File: config.mk
export PLATFORM = ihp-sg13g2
export DESIGN_NAME = alu_arbiter
export DESIGN_NICKNAME = d
export VERILOG_FILES = /design/src/rtl/alu_arbiter.sv
export SDC_FILE = /design/constraint.sdc
export NUM_CORES = 1
export LEC_CHECK = 0
export ABC_CLOCK_PERIOD_IN_PS = 1910
export BUFFER_PORTS_ARGS = -buffer_cell sg13g2_buf_2
export CORE_UTILIZATION = 51
export DETAILED_ROUTE_END_ITERATION = 8
export PLACE_DENSITY = 0.88
export SETUP_SLACK_MARGIN = 0.15
export SYNTH_ARGS = -nofsm -noshare
export SYNTH_HDL_FRONTEND = slang
export SYNTH_SLANG_ARGS = --single-unit
File: constraint.sdc
create_clock -name clk -period 1.91 [get_ports clk]
set_clock_uncertainty 0.1 [all_clocks]
set_input_delay 0 -clock clk [delete_from_list [all_inputs] [get_ports clk]]
set_output_delay 0 -clock clk [all_outputs]
set_load 0.02 [all_outputs]
File: src/rtl/alu_arbiter.sv
// Round-robin arbiter sharing one combinational ALU between NREQ requesters.
// Each op is granted, its operands are held in registers for one evaluation
// cycle, and the captured result is returned over a valid/ready channel.
module alu_arbiter #(
  parameter int unsigned NREQ = 2,
  parameter int unsigned W    = 32
) (
  input  logic              clk,
  input  logic              rst_n,
  input  logic [NREQ-1:0]   req_valid,
  output logic [NREQ-1:0]   req_ready,
  input  logic [2*NREQ-1:0] req_aluop,
  input  logic [NREQ-1:0]   req_funct7,
  input  logic [3*NREQ-1:0] req_funct3,
  input  logic [W*NREQ-1:0] req_a,
  input  logic [W*NREQ-1:0] req_b,
  output logic [1:0]        alu_aluop,
  output logic              alu_funct7,
  output logic [2:0]        alu_funct3,
  output logic [W-1:0]      alu_a,
  output logic [W-1:0]      alu_b,
  input  logic [W-1:0]      alu_result,
  input  logic              alu_zero,
  output logic [NREQ-1:0]   rsp_valid,
  input  logic [NREQ-1:0]   rsp_ready,
  output logic [W-1:0]      rsp_result,
  output logic              rsp_zero
);

  localparam int unsigned PW = (NREQ > 1) ? $clog2(NREQ) : 1;

  typedef enum logic [1:0] {StIdle, StExec, StResp} state_e;

  state_e        state_q, state_d;
  logic [PW-1:0] ptr_q;
  logic [PW-1:0] owner_q;
  logic [PW-1:0] win;
  logic          found;

  // Winner search starts just after the last served requester.
  always_comb begin
    int unsigned idx;
    found = 1'b0;
    win   = '0;
    idx   = 0;
    for (int unsigned k = 1; k <= NREQ; k++) begin
      idx = (32'(ptr_q) + k) % NREQ;
      if (!found && req_valid[idx]) begin
        found = 1'b1;
        win   = PW'(idx);
      end
    end
  end

  // Next-state logic and handshake outputs.
  always_comb begin
    state_d   = state_q;
    req_ready = '0;
    rsp_valid = '0;
    unique case (state_q)
      StIdle: begin
        if (found) begin
          state_d = StExec;
        end
        // Gated by rst_n so no grant is advertised while reset is held.
        if (rst_n && found) begin
          req_ready[win] = 1'b1;
        end
      end
      StExec: begin
        state_d = StResp;
      end
      StResp: begin
        rsp_valid[owner_q] = 1'b1;
        if (rsp_ready[owner_q]) begin
          state_d = StIdle;
        end
      end
      default: begin
        state_d = StIdle;
      end
    endcase
  end

  // State, operand capture, result capture and pointer rotation.
  always_ff @(posedge clk) begin
    if (!rst_n) begin
      state_q    <= StIdle;
      ptr_q      <= PW'(NREQ - 1);
      owner_q    <= '0;
      alu_aluop  <= '0;
      alu_funct7 <= 1'b0;
      alu_funct3 <= '0;
      alu_a      <= '0;
      alu_b      <= '0;
      rsp_result <= '0;
      rsp_zero   <= 1'b0;
    end else begin
      state_q <= state_d;
      if (state_q == StIdle && found) begin
        alu_aluop  <= req_aluop[2*win +: 2];
        alu_funct7 <= req_funct7[win];
        alu_funct3 <= req_funct3[3*win +: 3];
        alu_a      <= req_a[W*win +: W];
        alu_b      <= req_b[W*win +: W];
        owner_q    <= win;
      end
      if (state_q == StExec) begin
        rsp_result <= alu_result;
        rsp_zero   <= alu_zero;
      end
      if (state_q == StResp && rsp_ready[owner_q]) begin
        ptr_q <= owner_q;
      end
    end
  end

endmodule

==> impl_metrics.env, run 1 <==
export IMPL_status="finished, violations left"
export IMPL_violations="max-fanout violations"
export IMPL_fin_crit_ns=1.79
export IMPL_min_delay_start="req_valid[1]"
export IMPL_final_hold_viol_count=0
export IMPL_yosysWarnings=1
export IMPL_syn2layout_area_growth_pct=70.1
export IMPL_worstReg2RegStart="state_q[0]$_SDFFE_PN0P_"
export IMPL_io_buffers=285
export IMPL_cts_sinks=107
export IMPL_dr_pass1_iters=4
export IMPL_clkTransAtPathRegs_ns=0.04
export IMPL_die_h_um=169
export IMPL_combinationalPowerShare=0.202
export IMPL_grt_pass1_wl_mm=51.0
export IMPL_layout_commonest_cell="buf_2"
export IMPL_core_area_sq_mm=0.0171
export IMPL_p_sw_frac=0.210
export IMPL_avgSynthCellArea_sq_um=19.2
export IMPL_drtIter0Drc=619
export IMPL_wl_per_cell_um=33.8
export IMPL_antenna_cells=0
export IMPL_synth_area_sq_mm=0.00911
export IMPL_cts_tree="done"
export IMPL_cts_setup_buffers=0
export IMPL_reg2reg_to="alu_a[30]$_SDFFE_PN0P_"
export IMPL_grt_ovfl_total=0
export IMPL_clk_latency_ns=0.34
export IMPL_powerDensity_mw_per_mm2=373
export IMPL_arrival_ns=1.91
export IMPL_cap_violations=0
export IMPL_intPower_uw=4560
export IMPL_cp_end_kind="flip-flop"
export IMPL_maxSlewHeadroom=0.903
export IMPL_period_share=0.939
export IMPL_p_clk_frac=0.211
export IMPL_root_buffer="buf_4"
export IMPL_fin_setup_tns_ns=0
export IMPL_htreeDepth=4
export IMPL_final_max_slew_viol_count=0
export IMPL_routed_via_count=6423
export IMPL_clockBufferDepth=2
export IMPL_syn_inst=474
export IMPL_die_width_um=169
export IMPL_track_usage=0.165
export IMPL_hp_class="primary input to flip-flop"
export IMPL_p_leak_uw=0.283
export IMPL_ys_ff_latch=107
export IMPL_nWellTaps=0
export IMPL_worstMarginPinSlew_ns=0.243
export IMPL_wl_mm=36.5
export IMPL_drc_errors=0
export IMPL_p_seq_frac=0.587
export IMPL_io_pins=286
export IMPL_layout_common_cells="buf_2 (295), dlygate4sd3_1 (183), nand2_1 (136)"
export IMPL_max_freq_mhz=558
export IMPL_whs_path_depth=4
export IMPL_yosysSeqAreaShare=0.576
export IMPL_startpoint="state_q[0]$_SDFFE_PN0P_"
export IMPL_power_switching_uw=1210
export IMPL_vias_per_cell=5.94
export IMPL_dpl_hpwl_mm=20.3
export IMPL_whs_ns=0.0349
export IMPL_gp_congestion=0.641
export IMPL_nets=1258
export IMPL_r2r_slack_ns=0.12
export IMPL_holdPathEnd="owner_q$_SDFFE_PN0P_"
export IMPL_rr_worst_depth=8
export IMPL_dieArea_sq_mm=0.0284
export IMPL_rows=34
export IMPL_start_util=0.533
export IMPL_drv_fanout=1
export IMPL_cp_max_fo=8
export IMPL_setup_violations=0
export IMPL_grt_pass1_vias=6268
export IMPL_grt_max_degree=17
export IMPL_cp_start_kind="flip-flop"
export IMPL_grt_setup_unrepaired="true"
export IMPL_cts_buffers=17
export IMPL_utilization=0.907
export IMPL_detail_route_antenna_nets=0
export IMPL_antenna_found_initial=0
export IMPL_ir_worst_vdd_mv=29.0
export IMPL_crit_type="flip-flop to flip-flop"
export IMPL_required_ns=2.02
export IMPL_synth_distinct_cells=26
export IMPL_drive_above_1_share=0.294
## how the worst max path moves through the flow
| stage | cells past startpoint | slack (ns) | end |
|---|---|---|---|
| detailed placement | 6 | 0.57 | alu_b[5]$_SDFFE_PN0P_ |
| floorplan | 6 | 0.94 | alu_a[10]$_SDFFE_PN0P_ |
| global route | 8 | 0.03 | alu_a[30]$_SDFFE_PN0P_ |
| CTS | 7 | 0.20 | alu_b[5]$_SDFFE_PN0P_ |
| global placement | 6 | 0.61 | alu_b[13]$_SDFFE_PN0P_ |
| finish | 8 | 0.12 | alu_a[30]$_SDFFE_PN0P_ |
## worst max-delay path, cell delays in order (launching register included)
cell           delay, ns
dfrbpq_1            0.20
nor2_2              0.11
a21oi_2             0.13
buf_2               0.15
buf_2               0.13
buf_2               0.14
a22oi_1             0.16
nand2_1             0.12
dlygate4sd3_1       0.44
## per-layer routing
| metal | wire length [um] | part of all wire | track usage |
|---|---|---|---|
| Metal4 | 4240 | 0.12 | 0.0298 |
| Metal5 | 56 | 0.0015 | 0.000375 |
| Metal3 | 14800 | 0.40 | 0.224 |
| Metal2 | 17500 | 0.48 | 0.434 |
## Yosys cell counts
| library cell | number | area [sq um] |
|---|---|---|
| nand2_1 | 136 | 987 |
| and4_1 | 1 | 14.5 |
| buf_2 | 5 | 45.4 |
| and3_1 | 1 | 12.7 |
| dfrbpq_1 | 107 | 5240 |
| buf_8 | 11 | 259 |
| tiehi | 1 | 7.26 |
| a21oi_1 | 36 | 327 |
| a21oi_2 | 1 | 14.5 |
| nor2_1 | 1 | 7.26 |
| buf_16 | 7 | 318 |
| mux2_1 | 19 | 345 |
| inv_1 | 1 | 5.44 |
| a21o_1 | 20 | 254 |
| buf_4 | 4 | 58.1 |
| nor2b_1 | 2 | 18.1 |
| a22oi_1 | 51 | 553 |
| nor2_2 | 1 | 10.9 |
| buf_1 | 7 | 50.8 |
| and4_2 | 1 | 16.3 |
| nand2b_1 | 35 | 318 |
| or2_1 | 1 | 9.07 |
| and2_1 | 21 | 191 |
| nand2_2 | 1 | 10.9 |
| o21ai_1 | 2 | 18.1 |
| nor2b_2 | 1 | 12.7 |
## power by group through the flow
stage               Clock [uW]  Combinational, uW  Sequential, uW
floorplan                    0                363            3490
global placement             0                727            3390
detailed placement           0                752            3400
CTS                       1200               1060            3370
global route              1300               1220            3400
finish                    1220               1160            3390
## state kept, by name (all words and copies together) (netlist names)
signal and flops:
alu_funct3 3, alu_aluop 2, alu_b 32, state_q 2, rsp_result 32, alu_a 32
alu_funct7 1, ptr_q 1, owner_q 1, rsp_zero 1
## metrics by stage
step	instances	cell area [sq um]	setup slack (ns)	power (uW)
finish	1082	15500	0.117	5770
CTS	1080	15400	0.196	5630
global placement	877	12100	0.612	4120
floorplan	580	9880	0.940	3860
global route	1082	15500	0.0336	5920
detailed placement	877	12100	0.567	4150
## cells by family after synthesis
group                  count (synthesis)  synth area share
AND/OR/NAND/NOR                      202             0.177
AO/OA/AOI/OAI                        110             0.128
flip-flops                           107             0.576
buffers and inverters                 35            0.0809
multiplexers                          19            0.0379
other                                  1          0.000797
## final cells by class
cell class	instances	area [sq um]
multi-input combinational	331	3120
tie	107	777
inverter	1	5.44
sequential	107	5240
fill	414	1600
timing repair buffer	514	5930
clock inverter	5	27.2
clock buffer	17	392
## repair_timing
item | in CTS | in global routing
resized for setup | 0 | 11
endpoints found under the setup margin | 0 | 46
hold buffers | 181 | 2
hold endpoints to repair | 105 | 1
Note: power is estimated with default switching activity, not from simulation.
==> inputs of run 2 (changes only) <==
Settings changed: CAP_MARGIN from default to 20, CELL_PAD_IN_SITES_DETAIL_PLACEMENT from default to 0, CELL_PAD_IN_SITES_GLOBAL_PLACEMENT from default to 1, CORE_MARGIN from default to 18, CORE_UTILIZATION 51 to 39, PLACE_DENSITY 0.88 to default, PLACE_DENSITY_LB_ADDON from default to 0.1.
==> impl_metrics.env, run 2 (synthesis results as in run 1) <==
export IMPL_status="finished, violations left"
export IMPL_violations="max-fanout violations"
export IMPL_drc_errors=0
export IMPL_whs_path_depth=5
export IMPL_drtIter0Drc=211
export IMPL_period_share=0.878
export IMPL_maxSlewHeadroom=0.917
export IMPL_reg2reg_to="alu_b[5]$_SDFFE_PN0P_"
export IMPL_multiInputGateArea_sq_mm=0.00312
export IMPL_max_freq_mhz=596
export IMPL_io_buffers=285
export IMPL_top_regs="alu_a: 32 flops, alu_b: 32 flops, rsp_result: 32 flops"
export IMPL_grt_pass1_wl_mm=40.2
export IMPL_required_ns=1.98
export IMPL_holdPathEnd="alu_b[1]$_SDFFE_PN0P_"
export IMPL_nets=1264
export IMPL_final_hold_viol_count=0
export IMPL_dieArea_sq_mm=0.0356
export IMPL_cp_start_kind="flip-flop"
export IMPL_htreeDepth=4
export IMPL_r2r_slack_ns=0.23
export IMPL_min_delay_start="req_valid[0]"
export IMPL_intPower_uw=5190
export IMPL_rows=40
export IMPL_core_area_sq_mm=0.0230
export IMPL_fillers=1099
export IMPL_arrival_ns=1.75
export IMPL_regArea_sq_mm=0.00524
export IMPL_final_cell_count_no_fill=1088
export IMPL_gp_congestion=0.625
export IMPL_worstReg2RegStart="state_q[1]$_SDFFE_PN0P_"
export IMPL_utilization=0.691
export IMPL_ir_worst_vdd_mv=5.95
export IMPL_antenna_found_initial=0
export IMPL_antenna_cells=0
export IMPL_grt_max_degree=17
export IMPL_dr_pass1_iters=4
export IMPL_io_pins=286
export IMPL_finalPower_uw=6350
export IMPL_track_usage=0.0991
export IMPL_final_max_slew_viol_count=0
export IMPL_p_leak_uw=0.587
export IMPL_powerDensity_mw_per_mm2=399
export IMPL_p_seq_frac=0.532
export IMPL_power_switching_uw=1150
export IMPL_cts_sinks=107
export IMPL_vias_per_cell=4.85
export IMPL_drive_above_1_share=0.288
export IMPL_wl_per_cell_um=24.7
export IMPL_crit_type="flip-flop to flip-flop"
export IMPL_rr_worst_depth=7
export IMPL_fin_setup_tns_ns=0
export IMPL_fin_crit_ns=1.68
export IMPL_layout_commonest_cell="buf_2"
export IMPL_cp_end_kind="flip-flop"
export IMPL_start_util=0.396
export IMPL_dpl_hpwl_mm=20.5
export IMPL_nWellTaps=0
export IMPL_die_width_um=189
export IMPL_syn2layout_area_growth_pct=74.5
export IMPL_routed_via_count=5272
export IMPL_clkTransAtPathRegs_ns=0.03
export IMPL_placed_cells=880
export IMPL_layout_common_cells="buf_2 (290), dlygate4sd3_1 (184), nand2_1 (136)"
export IMPL_cap_violations=0
export IMPL_p_sw_frac=0.182
export IMPL_grt_ovfl_total=0
export IMPL_root_buffer="buf_8"
export IMPL_grt_setup_unrepaired="true"
export IMPL_cts_buffers=17
export IMPL_setup_violations=0
export IMPL_cp_max_fo=8
export IMPL_cts_tree="done"
export IMPL_worstMarginPinSlew_ns=0.209
export IMPL_drv_fanout=1
export IMPL_grt_pass1_vias=5680
export IMPL_hp_class="primary input to flip-flop"
export IMPL_p_clk_frac=0.297
export IMPL_clockBufferDepth=2
export IMPL_wl_mm=26.9
export IMPL_die_h_um=189
export IMPL_combinationalPowerShare=0.171
export IMPL_clk_latency_ns=0.29
export IMPL_detail_route_antenna_nets=0
-- run 2: layer usage --
metal / wire (um) / track usage / vias to the layer above
Metal1: - / - / 2811
Metal2: 14900 / 0.256 / 2359
Metal3: 11400 / 0.152 / 102
Metal4: 577 / 0.000874 / 0
Metal5: 0 / 0 / -
-- run 2: power by group through the flow --
stage	logic [uW]	registers, uW	clock network, uW
final	1090	3370	1890
after global routing	1170	3390	2000
after CTS	1070	3370	1920
after detailed placement	755	3400	0
after global placement	748	3400	0
after floorplan	363	3490	0
-- run 2: cell type report --
cell class | count | area share
multi-input combinational | 331 | 0.196
inverter | 1 | 0.000343
sequential | 107 | 0.330
tie | 107 | 0.0489
clock buffer | 17 | 0.0472
timing repair buffer | 520 | 0.376
clock inverter | 5 | 0.00171
-- run 2: timing repair --
action                     4_1_cts  5_1_grt
hold buffers                   182        2
setup buffers                    0        2
gates resized for setup          0        6
hold endpoints to repair       106        1
setup endpoints to repair        0       21
-- run 2: how the worst max path moves through the flow --
stage	from	endpoint	slack, ns
6_report	state_q[1]$_SDFFE_PN0P_	alu_b[5]$_SDFFE_PN0P_	0.23
5_1_grt	rst_n	alu_b[5]$_SDFFE_PN0P_	0.14
4_1_cts	rst_n	alu_a[2]$_SDFFE_PN0P_	0.15
3_5_place_dp	state_q[1]$_SDFFE_PN0P_	alu_a[2]$_SDFFE_PN0P_	0.57
3_3_place_gp	state_q[1]$_SDFFE_PN0P_	alu_a[2]$_SDFFE_PN0P_	0.64
2_1_floorplan	state_q[0]$_SDFFE_PN0P_	alu_a[10]$_SDFFE_PN0P_	0.94
-- run 2: critical path: stages (launching register included) --
cell and delay (ns):
dfrbpq_1 0.20, nor2_2 0.11, and4_2 0.23, buf_1 0.17, buf_1 0.20, a22oi_1 0.13, nand2_1 0.06, dlygate4sd3_1 0.37
-- run 2: stage by stage --
step	area, sq um	setup slack [ns]	hold WS [ns]
finish	15900	0.233	0.0844
global route	15900	0.145	0.100
CTS	15800	0.152	-0.0880
detailed placement	12100	0.567	0.0607
global placement	12100	0.637	0.0588
floorplan	9880	0.940	-0.0346
==> inputs of run 3 (changes only) <==
--- a/config.mk
+++ b/config.mk
@@ -7,5 +7,5 @@
 export LEC_CHECK = 0
 export ABC_CLOCK_PERIOD_IN_PS = 1910
-export BUFFER_PORTS_ARGS = -buffer_cell sg13g2_buf_2
+export BUFFER_PORTS_ARGS = -buffer_cell sg13g2_buf_1
 export CAP_MARGIN = 20
 export CELL_PAD_IN_SITES_DETAIL_PLACEMENT = 0
--- a/constraint.sdc
+++ b/constraint.sdc
@@ -3,3 +3,3 @@
 set_input_delay 0 -clock clk [delete_from_list [all_inputs] [get_ports clk]]
 set_output_delay 0 -clock clk [all_outputs]
-set_load 0.02 [all_outputs]
+set_load 0.005 [all_outputs]
==> impl_metrics.env, run 3 (synthesis results as in run 1) <==
export IMPL_drtIter0Drc=179
export IMPL_root_buffer="buf_8"
export IMPL_io_pins=286
export IMPL_layout_common_cells="buf_1 (336), dlygate4sd3_1 (183), nand2_1 (136)"
export IMPL_htreeDepth=4
export IMPL_setup_violations=0
export IMPL_fin_setup_tns_ns=0
export IMPL_core_area_sq_mm=0.0230
export IMPL_dr_pass1_iters=4
export IMPL_period_share=0.872
export IMPL_cap_violations=0
export IMPL_path_cells="dlygate4sd3_1 > buf_1 > inv_1 > a21oi_2 > buf_8 > buf_2 > buf_1 > a22oi_1 > nand2_1 > dlygate4sd3_1"
export IMPL_start_util=0.396
export IMPL_arrival_ns=1.74
export IMPL_die_h_um=189
export IMPL_wl_metal2_mm=14.6
export IMPL_intPower_uw=5120
export IMPL_required_ns=1.98
export IMPL_whs_ns=0.0701
export IMPL_detail_route_antenna_nets=0
export IMPL_max_freq_mhz=600
export IMPL_clk_latency_ns=0.29
export IMPL_antenna_found_initial=0
export IMPL_dieArea_sq_mm=0.0356
export IMPL_drv_fanout=1
export IMPL_wl_mm=26.9
export IMPL_fin_crit_ns=1.67
export IMPL_layout_commonest_cell="buf_1"
export IMPL_drc_errors=0
export IMPL_slowest_delay_ns=0.38
export IMPL_cp_top_family="buffers and inverters"
export IMPL_p_seq_frac=0.546
export IMPL_powerDensity_mw_per_mm2=399
export IMPL_dpl_hpwl_mm=20.3
export IMPL_top_regs="alu_a: 32 flops, alu_b: 32 flops, rsp_result: 32 flops"
export IMPL_nWellTaps=0
export IMPL_wl_metal3_mm=11.5
export IMPL_vias_per_cell=4.80
export IMPL_ir_worst_vdd_mv=5.94
export IMPL_path_buf_inv=7
export IMPL_wl_per_cell_um=24.5
export IMPL_crit_type="primary input to flip-flop"
export IMPL_power_switching_uw=1050
export IMPL_grt_pass1_wl_mm=39.9
export IMPL_clockBufferDepth=2
export IMPL_combinationalPowerShare=0.148
export IMPL_critPathSlowestCell="dlygate4sd3_1"
export IMPL_grt_ovfl_total=0
export IMPL_clkTransAtPathRegs_ns=0.03
export IMPL_antenna_cells=0
export IMPL_io_buffers=285
export IMPL_status="finished, violations left"
export IMPL_rows=40
export IMPL_cts_sinks=107
export IMPL_grt_max_degree=17
export IMPL_final_max_slew_viol_count=0
export IMPL_cts_buffers=17
export IMPL_p_leak_uw=0.601
export IMPL_cp_start_kind="primary input"
export IMPL_track_usage=0.0992
export IMPL_p_sw_frac=0.170
export IMPL_cp_max_fo=8
export IMPL_die_width_um=189
export IMPL_violations="max-fanout violations"
export IMPL_routed_via_count=5258
export IMPL_p_clk_frac=0.306
export IMPL_wl_metal4_um=736
export IMPL_grt_setup_unrepaired="false"
export IMPL_final_hold_viol_count=0
export IMPL_worstMarginPinSlew_ns=0.214
export IMPL_cp_end_kind="flip-flop"
export IMPL_grt_pass1_vias=5613
export IMPL_gp_congestion=0.622
export IMPL_hp_class="primary input to flip-flop"
export IMPL_maxSlewHeadroom=0.915
export IMPL_syn2layout_area_growth_pct=69.8
export IMPL_drive_above_1_share=0.0292
export IMPL_cts_tree="done"
export IMPL_nets=1272
==> run 3: changes by cell type in the layout (fill, tap and decap cells not counted), sizes merged <==
cell	before	now
buf	353	362
dlygate4sd3	184	183
==> run 3: through the flow <==
step	std cells	total power [uW]	utilization	instance area [sq um]	setup WS, ns
after floorplan	580	3750	-	9880	0.949
after global placement	885	3960	0.506	11600	0.667
after detailed placement	885	3980	0.506	11600	0.604
after CTS	1090	6200	0.669	15400	0.202
after global routing	1096	6390	0.672	15500	0.164
final	1096	6170	0.672	15500	0.245
==> run 3: power by group through the flow <==
stage | clock, uW | sequential, uW | combinational, uW
6_report | 1890 | 3370 | 911
4_1_cts | 1940 | 3370 | 891
3_3_place_gp | 0 | 3390 | 569
5_1_grt | 2010 | 3390 | 992
3_5_place_dp | 0 | 3400 | 579
2_1_floorplan | 0 | 3380 | 362
==> run 3: metal layers <==
layer	vias to the layer above	part of all wire	GRT usage
Metal5	-	0	0
Metal4	0	0.027	0.00237
Metal3	93	0.43	0.152
Metal2	2334	0.55	0.254
Metal1	2831	-	-
==> run 3: worst reg2reg max path, stage delays in order, from the launching register on <==
cell and delay, ns:
dfrbpq_1 0.20, nor2_2 0.10, and4_2 0.25, buf_4 0.14
buf_1 0.17, a22oi_1 0.14, nand2_1 0.06, dlygate4sd3_1 0.38
==> run 3: path summary, 6_finish.rpt <==
| path | from | endpoint | slack (ns) | depth (start not counted) |
|---|---|---|---|---|
| hold reg to reg | rsp_result[20]$_SDFFE_PN0P_ | rsp_result[20]$_SDFFE_PN0P_ | 0.20 | 2 |
| setup / recovery | rst_n | alu_a[20]$_SDFFE_PN0P_ | 0.24 | 10 |
| setup reg to reg | state_q[1]$_SDFFE_PN0P_ | alu_a[20]$_SDFFE_PN0P_ | 0.25 | 7 |
| hold / removal | req_valid[0] | state_q[0]$_SDFFE_PN0P_ | 0.07 | 3 |
==> run 3: layout make-up <==
cell class / instances / area [sq um]
sequential: 107 / 5240
multi-input combinational: 331 / 3120
timing repair buffer: 528 / 5540
fill: 1102 / 7540
inverter: 1 / 5.44
clock inverter: 5 / 27.2
clock buffer: 17 / 749
tie: 107 / 777
==> run 3: repair_timing <==
action | CTS | global route
hold buffers | 183 | 0
setup buffers | 0 | 6
resized for setup | 0 | 3
endpoints found under the setup margin | 0 | 21
endpoints found under the hold margin | 106 | 0
